<file path="src/rtl/bcd_updown_counter.sv">
// rtl/bcd_updown_counter.sv - four-digit BCD up/down stopwatch counter with debounced start/clear buttons
module bcd_updown_counter #(
  parameter int CLK_HZ          = 50_000_000,
  parameter int TICK_HZ         = 1,
  parameter int DEBOUNCE_CYCLES = 500_000
) (
  input  logic        clk,
  input  logic        rst_n,
  input  logic        btn_start,
  input  logic        btn_clear,
  input  logic        up_down,
  input  logic        load,
  input  logic [15:0] load_value,
  output logic [3:0]  digit1,
  output logic [3:0]  digit2,
  output logic [3:0]  digit3,
  output logic [3:0]  digit4,
  output logic        running,
  output logic        wrap
);

  localparam int DIV = CLK_HZ / TICK_HZ;
  localparam int PW  = $clog2(DIV);
  localparam int DW  = $clog2(DEBOUNCE_CYCLES + 1);

  typedef enum logic [1:0] {
    IDLE  = 2'b00,
    RUN   = 2'b01,
    PAUSE = 2'b10
  } state_e;

  logic [1:0] btn_raw;
  logic [1:0] press;
  assign btn_raw = {btn_clear, btn_start};

  // Per button: 2-flop synchronizer, stable-time debouncer, rising-edge pulse.
  for (genvar b = 0; b < 2; b++) begin : g_btn
    logic          sync1_q, sync2_q, stable_q, stable_dly_q;
    logic [DW-1:0] db_cnt_q;

    always_ff @(posedge clk or negedge rst_n) begin
      if (!rst_n) begin
        sync1_q      <= 1'b0;
        sync2_q      <= 1'b0;
        stable_q     <= 1'b0;
        stable_dly_q <= 1'b0;
        db_cnt_q     <= '0;
      end else begin
        sync1_q      <= btn_raw[b];
        sync2_q      <= sync1_q;
        stable_dly_q <= stable_q;
        if (sync2_q != stable_q) begin
          if (db_cnt_q == DW'(DEBOUNCE_CYCLES - 1)) begin
            stable_q <= sync2_q;
            db_cnt_q <= '0;
          end else begin
            db_cnt_q <= db_cnt_q + 1'b1;
          end
        end else begin
          db_cnt_q <= '0;
        end
      end
    end

    assign press[b] = stable_q & ~stable_dly_q;
  end

  logic start_p, clear_p;
  assign start_p = press[0];
  assign clear_p = press[1];

  state_e          state_q, state_d;
  logic [PW-1:0]   presc_q, presc_d;
  logic [3:0][3:0] digit_q, digit_d;
  logic            running_q, wrap_q, wrap_d;
  logic            tick, carry;

  assign tick = (state_q == RUN) && (presc_q == PW'(DIV - 1));

  always_comb begin
    state_d = state_q;
    case (state_q)
      IDLE:    if (start_p) state_d = RUN;
      RUN:     if (start_p) state_d = PAUSE;
      PAUSE:   if (start_p) state_d = RUN;
      default: state_d = IDLE;
    endcase
    if (clear_p) state_d = IDLE;
  end

  // Prescaler holds only in PAUSE; a load+start restart begins a fresh period.
  always_comb begin
    presc_d = presc_q;
    if (clear_p) begin
      presc_d = '0;
    end else if (state_q == RUN) begin
      presc_d = tick ? '0 : presc_q + 1'b1;
    end else if (state_q != PAUSE || (load && start_p)) begin
      presc_d = '0;
    end
  end

  always_comb begin
    digit_d = digit_q;
    wrap_d  = 1'b0;
    carry   = 1'b1;
    if (clear_p) begin
      digit_d = '0;
    end else if (tick) begin
      for (int i = 0; i < 4; i++) begin
        if (carry) begin
          if (up_down) begin
            if (digit_q[i] == 4'd9) digit_d[i] = 4'd0;
            else begin
              digit_d[i] = digit_q[i] + 4'd1;
              carry      = 1'b0;
            end
          end else begin
            if (digit_q[i] == 4'd0) digit_d[i] = 4'd9;
            else begin
              digit_d[i] = digit_q[i] - 4'd1;
              carry      = 1'b0;
            end
          end
        end
      end
      // A carry/borrow escaping the top digit is exactly the wrap condition.
      wrap_d = carry;
    end else if (load && (state_q == IDLE || state_q == PAUSE)) begin
      for (int i = 0; i < 4; i++) begin
        digit_d[i] = (load_value[4*i +: 4] > 4'd9) ? 4'd9 : load_value[4*i +: 4];
      end
    end
  end

  always_ff @(posedge clk or negedge rst_n) begin
    if (!rst_n) begin
      state_q   <= IDLE;
      presc_q   <= '0;
      digit_q   <= '0;
      running_q <= 1'b0;
      wrap_q    <= 1'b0;
    end else begin
      state_q   <= state_d;
      presc_q   <= presc_d;
      digit_q   <= digit_d;
      running_q <= (state_d == RUN);
      wrap_q    <= wrap_d;
    end
  end

  assign digit1  = digit_q[0];
  assign digit2  = digit_q[1];
  assign digit3  = digit_q[2];
  assign digit4  = digit_q[3];
  assign running = running_q;
  assign wrap    = wrap_q;

endmodule

</file>
<file path="config.mk">
export PLATFORM = asap7
export DESIGN_NAME = bcd_updown_counter
export DESIGN_NICKNAME = d
export VERILOG_FILES = /design/src/rtl/bcd_updown_counter.sv
export SDC_FILE = /design/constraint.sdc
export NUM_CORES = 1
export LEC_CHECK = 0
export BUFFER_PORTS_ARGS = -buffer_cell BUFx2_ASAP7_75t_R
export CORE_MARGIN = 0.5
export CORE_UTILIZATION = 50
export CORNER = BC
export DETAILED_ROUTE_END_ITERATION = 8
export GPL_TIMING_DRIVEN = 1
export PLACE_DENSITY = 0.77
export SETUP_SLACK_MARGIN = 50.0
export SYNTH_ARGS = -nofsm -noshare
export SYNTH_HDL_FRONTEND = slang
export SYNTH_SLANG_ARGS = --single-unit
</file>
<file path="constraint.sdc">
# times in ps, capacitances in fF
create_clock -name clk -period 610 [get_ports clk]
set_clock_uncertainty 15 [all_clocks]
set_input_delay 30.5 -clock clk [delete_from_list [all_inputs] [get_ports clk]]
set_output_delay 30.5 -clock clk [all_outputs]
set_load 10 [all_outputs]
</file>
==> results of run 1 <==
[cell families after synthesis]
logic type | Yosys count | synth area share
AO/OA/AOI/OAI | 116 | 0.171
buffers and inverters | 80 | 0.0533
AND/OR/NAND/NOR | 251 | 0.290
other | 1 | 0.000548
XOR/XNOR | 26 | 0.0522
flip-flops | 91 | 0.432
[critical path, stage by stage (launching register included)]
cell	delay [ps]
DFFASRHQNx1	58
OR5x1	42
OR3x1	31
OR4x1	58
AO32x1	77
OA211x2	56
[synthesized netlist by cell type (all sizes together), types with 3 or more instances]
master	number	area [um2]
AOI21	7	0.816
BUF	26	1.90
AO21	24	2.10
AND4	16	1.63
AND3	56	4.91
XNOR2	7	1.12
AND2	31	2.71
OAI21	28	3.27
OA211	18	2.10
NOR2	5	0.437
INV	54	2.36
DFFASRHQN	91	34.5
OR2	22	1.92
AO221	5	0.729
OAI22	3	0.437
OR5	14	1.63
OR3	43	3.78
OA21	17	1.74
OR4	14	1.43
NAND2	44	3.85
NOR3	3	0.481
XOR2	19	3.05
[flip-flops by register name, indices dropped and copies added (netlist names)]
register / cells
digit1: 4
digit2: 4
digit3: 4
digit4: 4
g_btn.db_cnt_q: 38
g_btn.stable_dly_q: 2
g_btn.stable_q: 2
g_btn.sync1_q: 2
g_btn.sync2_q: 2
presc_q: 26
running: 1
state_q: 1
wrap: 1
[per-stage QoR]
stage | hold WS, ps | utilization | cell area, um2
floorplan | -1.40 | - | 83.8
global placement | 16.6 | 0.560 | 87.5
detailed placement | 16.6 | 0.560 | 87.5
CTS | 4.24 | 0.578 | 90.3
global route | 2.42 | 0.578 | 90.3
finish | 0.451 | 0.578 | 90.3
[power by group]
group          switching (mW)  total (mW)  internal (mW)
sequential             0.0109       0.150          0.139
clock                  0.0813       0.126         0.0451
combinational          0.0500      0.0849         0.0349
total                   0.142       0.362          0.220
[path summary, 6_finish.rpt]
check                           depth (start not counted)          endpoint        startpoint  slack (ps)
worst max register to register                          5       presc_q[24]       presc_q[12]         261
worst min-delay path                                    2       presc_q[22]             rst_n         0.5
min in group clk                                        4         digit3[0]     load_value[8]           6
max in group asynchronous                               3       presc_q[11]             rst_n         470
worst max-delay path                                    5       presc_q[24]       presc_q[12]         261
worst min register to register                          1  g_btn[1].sync2_q  g_btn[1].sync1_q          17
[layout make-up]
class | instances | area share
Clock buffer | 11 | 0.0118
Clock inverter | 5 | 0.00501
Inverter | 54 | 0.0262
Multi-Input combinational cell | 393 | 0.455
Sequential cell | 91 | 0.382
Tap cell | 92 | 0.0297
Tie cell | 91 | 0.0441
Timing Repair Buffer | 57 | 0.0462
[metal layers]
layer,global-route usage,vias to the layer above
M1,-,2172
M2,0.231,3184
M3,0.201,377
M4,0.0278,34
M5,0.0219,0
M6,0,0
M7,0,-
==> reports/metrics.csv, run 1 <==
metric,value,unit
wl on M2,496,um
pin count of the biggest net entering global routing,48,
fillers,792,
via/cell ratio,7.26,
final max-slew violation count,0,
H-tree depth,3,
M4 WL post-DR,159,um
Worst-Skew Late Latency,50,ps
Post-Layout Cell Count,794,
CTS tree,done,
Routed WL per cell,1.77,um
Worst Slack Setup Final,261,ps
Final Cycle Share,0.573,
Total Power Consumption,362,uW
Boundary Pins,40,
Post-DP HPWL,1010,um
initial drt markers,166,
worst path required time,640,ps
# hold bufs at CTS,17,
most frequent cells in the layout,"DFFASRHQNx1, TIEHIx1, BUFx2, AND3x1, INVx1",
crit path DAT,379,ps
placed instance count,761,
Post-Syn Area per Cell,0.141,um2
die height,13.6,um
Setup-failing EPs final,0,
worst hold path class,input port to async pin,
Rows,46,
routed wl M3,728,um
RSZ-0062 raised after global routing,no,
Mapped Cells,565,
Max-slew headroom,0.480,
Setup Buffers After CTS,0,
minimum clock period,349,ps
register area,34.5,um2
CTS max path bufs,2,
"Distinct cells, synth",36,
Die W,13.6,um
outcome,finished clean,
DR pass1 iterations,4,
Worst setup SP type,flop,
number of warnings issued by yosys,1,
Clock Tree Root,BUFx4,
clock-pin slew on the worst setup and hold paths,20,ps
nets,719,
Static Leak,42.0,nW
max_cap viols,0,
residual DRC count,0,
Seq cells post-synth,91,
ANT nets after route,0,
fmax,2860,MHz
most common flop cell mapped by yosys,DFFASRHQNx1,
critical path class,flop to flop,
Hold Fails Final Rpt,0,
final WL,1410,um
ANT cells,0,
IO buf count,39,
Post-CTS Resized,0,
Overflow after GRT,0,
share of layout cells above drive strength 1,0.282,
CTS buffer count,9,
CP max FO,26,
TritonCTS Sinks,91,
Die Footprint,186,um2
pwr/cell area,4010,nW/um2
Final Wtd Congestion,0.580,
Setup WS pre-CTS,265,ps
Post-synth ARST share,1.00,
crit end category,flop,
"Area growth, synth to finish",13.0,%
Core Box Area,156,um2
worst-margin pin slew,167,ps
GRT Total Usage,0.0987,
Worst VDD drop,1170,uV
top sig layer,M5,
cell area after synthesis,79.8,um2
global-route wire length before repair,2370,um
detailed-route via count,5767,
post-synthesis sequential area ratio,0.432,
vias in the first global route,5249,
multi-input logic area,41.0,um2
initial core utilization,0.511,
setup TNS,0,ps
Note: power is estimated with default switching activity, not from simulation.
==> run 2, diff against run 1 <==
Settings changed: ABC_AREA set to 1, PLACE_DENSITY 0.77 to 0.79.
Clock period 610 ps to 288 ps, I/O delays scaled along.
==> run 2 against run 1 <==
First-iteration DRC count fell by 28%. Cell count rose by 37%. Combinational power rose to 2.5 times the previous value. Area after synthesis rose by 19%. Largest cell class unchanged.
==> reports/metrics.csv, run 2 <==
metric,value,unit
Routed WL per cell,1.69,um
Setup-failing EPs final,0,
Mapped Cells,732,
pwr/cell area,6970,nW/um2
outcome,finished clean,
via/cell ratio,6.40,
Overflow after GRT,0,
"count leader, synth",NOR2x1,
gr busiest metal,M2,
initial core utilization,0.513,
crit end category,flop,
DR pass1 iterations,4,
dpl cell area,104,um2
pin count of the biggest net entering global routing,37,
CTS max path bufs,2,
Max-slew headroom,0.628,
worst flop-to-flop path startpoint,digit2[0],
R2R cell count,11,
Post-synth ARST share,1.00,
most frequent cells after synthesis,"NOR2x1, NAND2x1, INVx1",
"most common cell after layout, fill and taps aside",NOR2x1,
CP startpoint,digit2[0],
hold path depth,7,
max reg flops,38,
ANT nets after route,0,
share of layout cells above drive strength 1,0.311,
fmax,4260,MHz
worst path required time,312,ps
critical-path cell list,BUFx3 > INVx2 > NAND2x1 > OAI21x1 > OAI21x1 > NOR2x1 > INVx2 > NAND2x2 > NAND2x2 > NOR2x1 > NOR2x1,
crit path DAT,259,ps
Die Footprint,218,um2
Worst Hold End,digit3[1],
Core Box Area,185,um2
final max-slew violation count,0,
vias in the first global route,6483,
post-synth top area share,0.363,
leading area contributor after synthesis,DFFASRHQNx1,
FF-to-FF End,digit3[0],
final WL,1840,um
worst hold path class,input port to flop,
Clock Tree Root,BUFx4,
minimum clock period,235,ps
Worst VDD drop,3750,uV
H-tree depth,3,
"Distinct cells, synth",33,
clock-pin slew on the worst setup and hold paths,23,ps
IO buf count,39,
post-synthesis sequential area ratio,0.363,
max_cap viols,0,
CTS buffer count,9,
Die W,14.8,um
GRT Total Usage,0.106,
cell mode on critical path,NOR2x1,
setup TNS,0,ps
nets,1006,
ANT cells,0,
Post-Syn Area per Cell,0.130,um2
GRT M2 Usage,0.248,
Rows,50,
Largest regs,"g_btn.db_cnt_q (38), presc_q (26)",
worst-margin pin slew,119,ps
Synth area leaders,"DFFASRHQNx1, NOR2x1, NAND2x1, OAI21x1, INVx1",
Static Leak,61.1,nW
number of warnings issued by yosys,1,
residual DRC count,0,
fillers,910,
design area,117,um2
Hold Crit Start,load_value[9],
Worst setup SP type,flop,
detailed-route via count,6968,
initial drt markers,120,
RSZ-0062 raised after global routing,no,
routing usage on M4,0.0222,
die height,14.8,um
M3 Track Usage GR,0.228,
Worst-Skew Late Latency,51,ps
Final Wtd Congestion,0.571,
critical path's largest stage delay,56,ps
CTS tree,done,
"Area growth, synth to finish",23.2,%
Boundary Pins,40,
CP max FO,4,
"Core Util, Final",0.632,
Post-DP HPWL,1280,um
most common flop cell mapped by yosys,DFFASRHQNx1,
Seq cells post-synth,91,
TritonCTS Sinks,91,
most frequent cells in the layout,"NOR2x1, NAND2x1, BUFx2, INVx1",
Reg with most FFs,g_btn.db_cnt_q,
cell area after synthesis,95.0,um2
global-route wire length before repair,2990,um
critical path class,flop to flop,
Final Cycle Share,0.815,
"Slowest-stage cell, CP",DFFASRHQNx1,
Hold Fails Final Rpt,0,
FF-to-FF setup slack,53,ps
-- run 2: routing by layer --
metal	up-vias	routed length, um
M1	2755	-
M2	3809	679
M3	363	976
M4	41	159
M5	0	25
M6	0	0
M7	-	0
-- run 2: cell type report --
cell class                      count  area (um2)  area share
Inverter                          107        5.02      0.0429
Sequential cell                    91        34.5       0.295
Clock inverter                      7        1.65      0.0141
Clock buffer                        9       0.919     0.00785
Tie cell                           91        3.98      0.0340
Tap cell                          100        2.92      0.0249
Multi-Input combinational cell    521        55.1       0.471
Timing Repair Buffer              163        13.0       0.111
-- run 2: timing repair --
item | CTS | global route
endpoints found under the hold margin | 54 | 1
hold buffers | 59 | 1
endpoints found under the setup margin | 38 | 41
setup buffers | 29 | 23
pin swaps | 9 | 21
cloned | 1 | 1
gates resized for setup | 10 | 11
-- run 2: cells by family after synthesis --
kind of cell	share of synthesized area
XOR/XNOR	0.0355
flip-flops	0.363
buffers and inverters	0.0663
AO/OA/AOI/OAI	0.172
AND/OR/NAND/NOR	0.362
other	0.000461
-- run 2: critical path: cells and delay by family (launching register included) --
kind	cells	cell delay, ps
buffers and inverters	3	42
AO/OA/AOI/OAI	2	29
flip-flops	1	56
AND/OR/NAND/NOR	6	79
-- run 2: worst max-delay path by stage --
| stage | to | cells after the start |
|---|---|---|
| after floorplan | presc_q[10] | 8 |
| after global placement | presc_q[5] | 8 |
| after detailed placement | presc_q[10] | 8 |
| after CTS | digit3[3] | 10 |
| after global routing | presc_q[5] | 7 |
| final | digit3[0] | 11 |
-- run 2: where the power goes --
| group | switching, mW | internal [mW] |
|---|---|---|
| logic | 0.134 | 0.0796 |
| registers | 0.0135 | 0.294 |
| clock network | 0.195 | 0.0993 |
| total | 0.343 | 0.473 |
-- run 2: stage by stage --
stage	hold WS (ps)	setup WS, ps	cells	power, mW
floorplan	-17.5	49.3	822	0.465
global placement	0.569	34.2	959	0.501
detailed placement	0.607	31.1	959	0.502
CTS	0.456	50.6	1064	0.815
global route	1.63	48.5	1089	0.843
finish	3.44	53.3	1089	0.816
==> run 3, diff against run 2 <==
Settings changed: ABC_AREA 1 to 0.
Clock period 288 ps to 210 ps, I/O delays scaled along.
==> run 3 against run 2 <==
The run now ends with setup timing unresolved. Power rose by 48%. Worst setup slack got worse by 91 ps. Cell count shrank 8.0%. Cell area fell by 3.1%. Register-to-register slack worse by 91 ps. Combinational power rose by 71%. Via count down 0.85%. Sequential share of layout area is 0.94 points higher. Critical path depth down 5. Maximum frequency fell by 5.2%. Global-route usage grew 1.9 points. Clock power is 43% higher.
==> reports/metrics.csv, run 3 (synthesis results as in run 1) <==
metric,value,unit
pin count of the biggest net entering global routing,28,
via/cell ratio,6.90,
Final Wtd Congestion,0.581,
outcome,finished with violations,
Rows,46,
ANT cells,0,
Total Power Consumption,1.21,mW
TritonCTS Sinks,91,
most frequent cells in the layout,"BUFx3, DFFASRHQNx1, TIEHIx1, BUFx2, AND3x1",
global-route wire length before repair,2980,um
dpl cell area,99.8,um2
Core Box Area,156,um2
Overflow after GRT,0,
minimum clock period,248,ps
CTS buffer count,9,
max_cap viols,0,
detailed-route via count,6909,
final WL,1840,um
register area,34.5,um2
worst path required time,233,ps
ANT nets after route,0,
multi-input logic area,42.2,um2
RSZ-0062 raised after global routing,yes,
Hold Fails Final Rpt,0,
crit path DAT,271,ps
failing checks,setup timing,
Final Cycle Share,1.18,
share of layout cells above drive strength 1,0.475,
Worst-Skew Late Latency,51,ps
Reg with most FFs,g_btn.db_cnt_q,
H-tree depth,3,
IO buf count,39,
Clock Tree Root,BUFx4,
Die W,13.6,um
Die Footprint,186,um2
die height,13.6,um
Worst VDD drop,3620,uV
setup TNS,-1231,ps
CP max FO,4,
vias in the first global route,6484,
Largest regs,"g_btn.db_cnt_q (38), presc_q (26)",
Max-slew headroom,0.787,
residual DRC count,0,
Worst Slack Setup Final,-37.6,ps
DR pass1 iterations,5,
worst hold path class,input port to async pin,
fillers,668,
"Slowest-stage cell, CP",DFFASRHQNx1,
critical path's largest stage delay,50,ps
initial drt markers,169,
crit end category,flop,
critical path class,flop to flop,
CTS tree,done,
Routed WL per cell,1.84,um
Static Leak,74.2,nW
max reg flops,38,
Setup-failing EPs final,62,
clock-pin slew on the worst setup and hold paths,23,ps
fmax,4040,MHz
critical-path cell list,OR5x1 > OR5x1 > OR5x1 > OR3x2 > XOR2x2 > AND2x2,
"most common cell after layout, fill and taps aside",BUFx3,
Post-DP HPWL,1230,um
final max-slew violation count,0,
R2R cell count,6,
Boundary Pins,40,
nets,927,
initial core utilization,0.511,
Setup WS pre-CTS,-32.3,ps
cell mode on critical path,OR5x1,
Worst setup SP type,flop,
CTS max path bufs,2,
pwr/cell area,10600,nW/um2
design area,113,um2
GRT Total Usage,0.126,
"Area growth, synth to finish",42.0,%
worst-margin pin slew,68.0,ps
[run 3: worst max-delay path, delay by kind of cell (launching register included)]
kind                      cells  cell delay (ps)
DFF                           1               50
and+or+nand+nor               5              144
xor gates and xnor gates      1               25
[run 3: area by class of cell]
cell class / instances / share of cell area
inverters: 54 / 0.0237
clock inverters: 5 / 0.00669
repair buffers: 265 / 0.223
clock buffers: 11 / 0.0112
well taps: 92 / 0.0237
tie cells: 91 / 0.0351
flip-flops and latches: 91 / 0.304
multi-input cells: 393 / 0.372
[run 3: per-stage QoR]
| stage | util | std cells | hold WS (ps) |
|---|---|---|---|
| finish | 0.726 | 1002 | 1.54 |
| detailed placement | 0.639 | 885 | -3.37 |
| floorplan | - | 655 | -21.4 |
| global route | 0.726 | 1002 | -0.407 |
| CTS | 0.710 | 982 | 0.163 |
| global placement | 0.639 | 885 | -3.42 |
[run 3: per-layer routing]
| layer | global-route usage | wire length (um) | share of wire | vias up |
|---|---|---|---|---|
| M1 | - | - | - | 2587 |
| M2 | 0.271 | 597 | 0.32 | 3813 |
| M3 | 0.283 | 1020 | 0.55 | 464 |
| M4 | 0.0223 | 189 | 0.10 | 45 |
| M5 | 0.0292 | 32 | 0.017 | 0 |
| M6 | 0 | 0 | 0 | 0 |
| M7 | 0 | 0 | 0 | - |
[run 3: repair_timing]
item                       4_1_cts  5_1_grt
hold buffers                    48        0
setup endpoints to repair       98      100
gates cloned                     0        2
pin swaps                       62       29
hold endpoints to repair        83        0
resized for setup               94       18
setup buffers                   33       18
[run 3: final timing paths]
check                                      from                     to  slack, ps
setup / recovery           g_btn[0].db_cnt_q[0]  g_btn[0].db_cnt_q[17]        -38
hold / removal                            rst_n             presc_q[7]          2
setup reg to reg           g_btn[0].db_cnt_q[0]  g_btn[0].db_cnt_q[17]        -38
hold reg to reg                g_btn[1].sync1_q       g_btn[1].sync2_q         17
max in group asynchronous                 rst_n   g_btn[0].db_cnt_q[5]        152
min in group clk                  load_value[1]              digit1[1]          2
[run 3: power by group]
group | internal (mW) | total, mW | leakage, nW | switching, mW
Sequential | 0.405 | 0.418 | 9.40 | 0.0137
Clock | 0.168 | 0.423 | 1.43 | 0.255
Combinational | 0.174 | 0.365 | 63.4 | 0.191
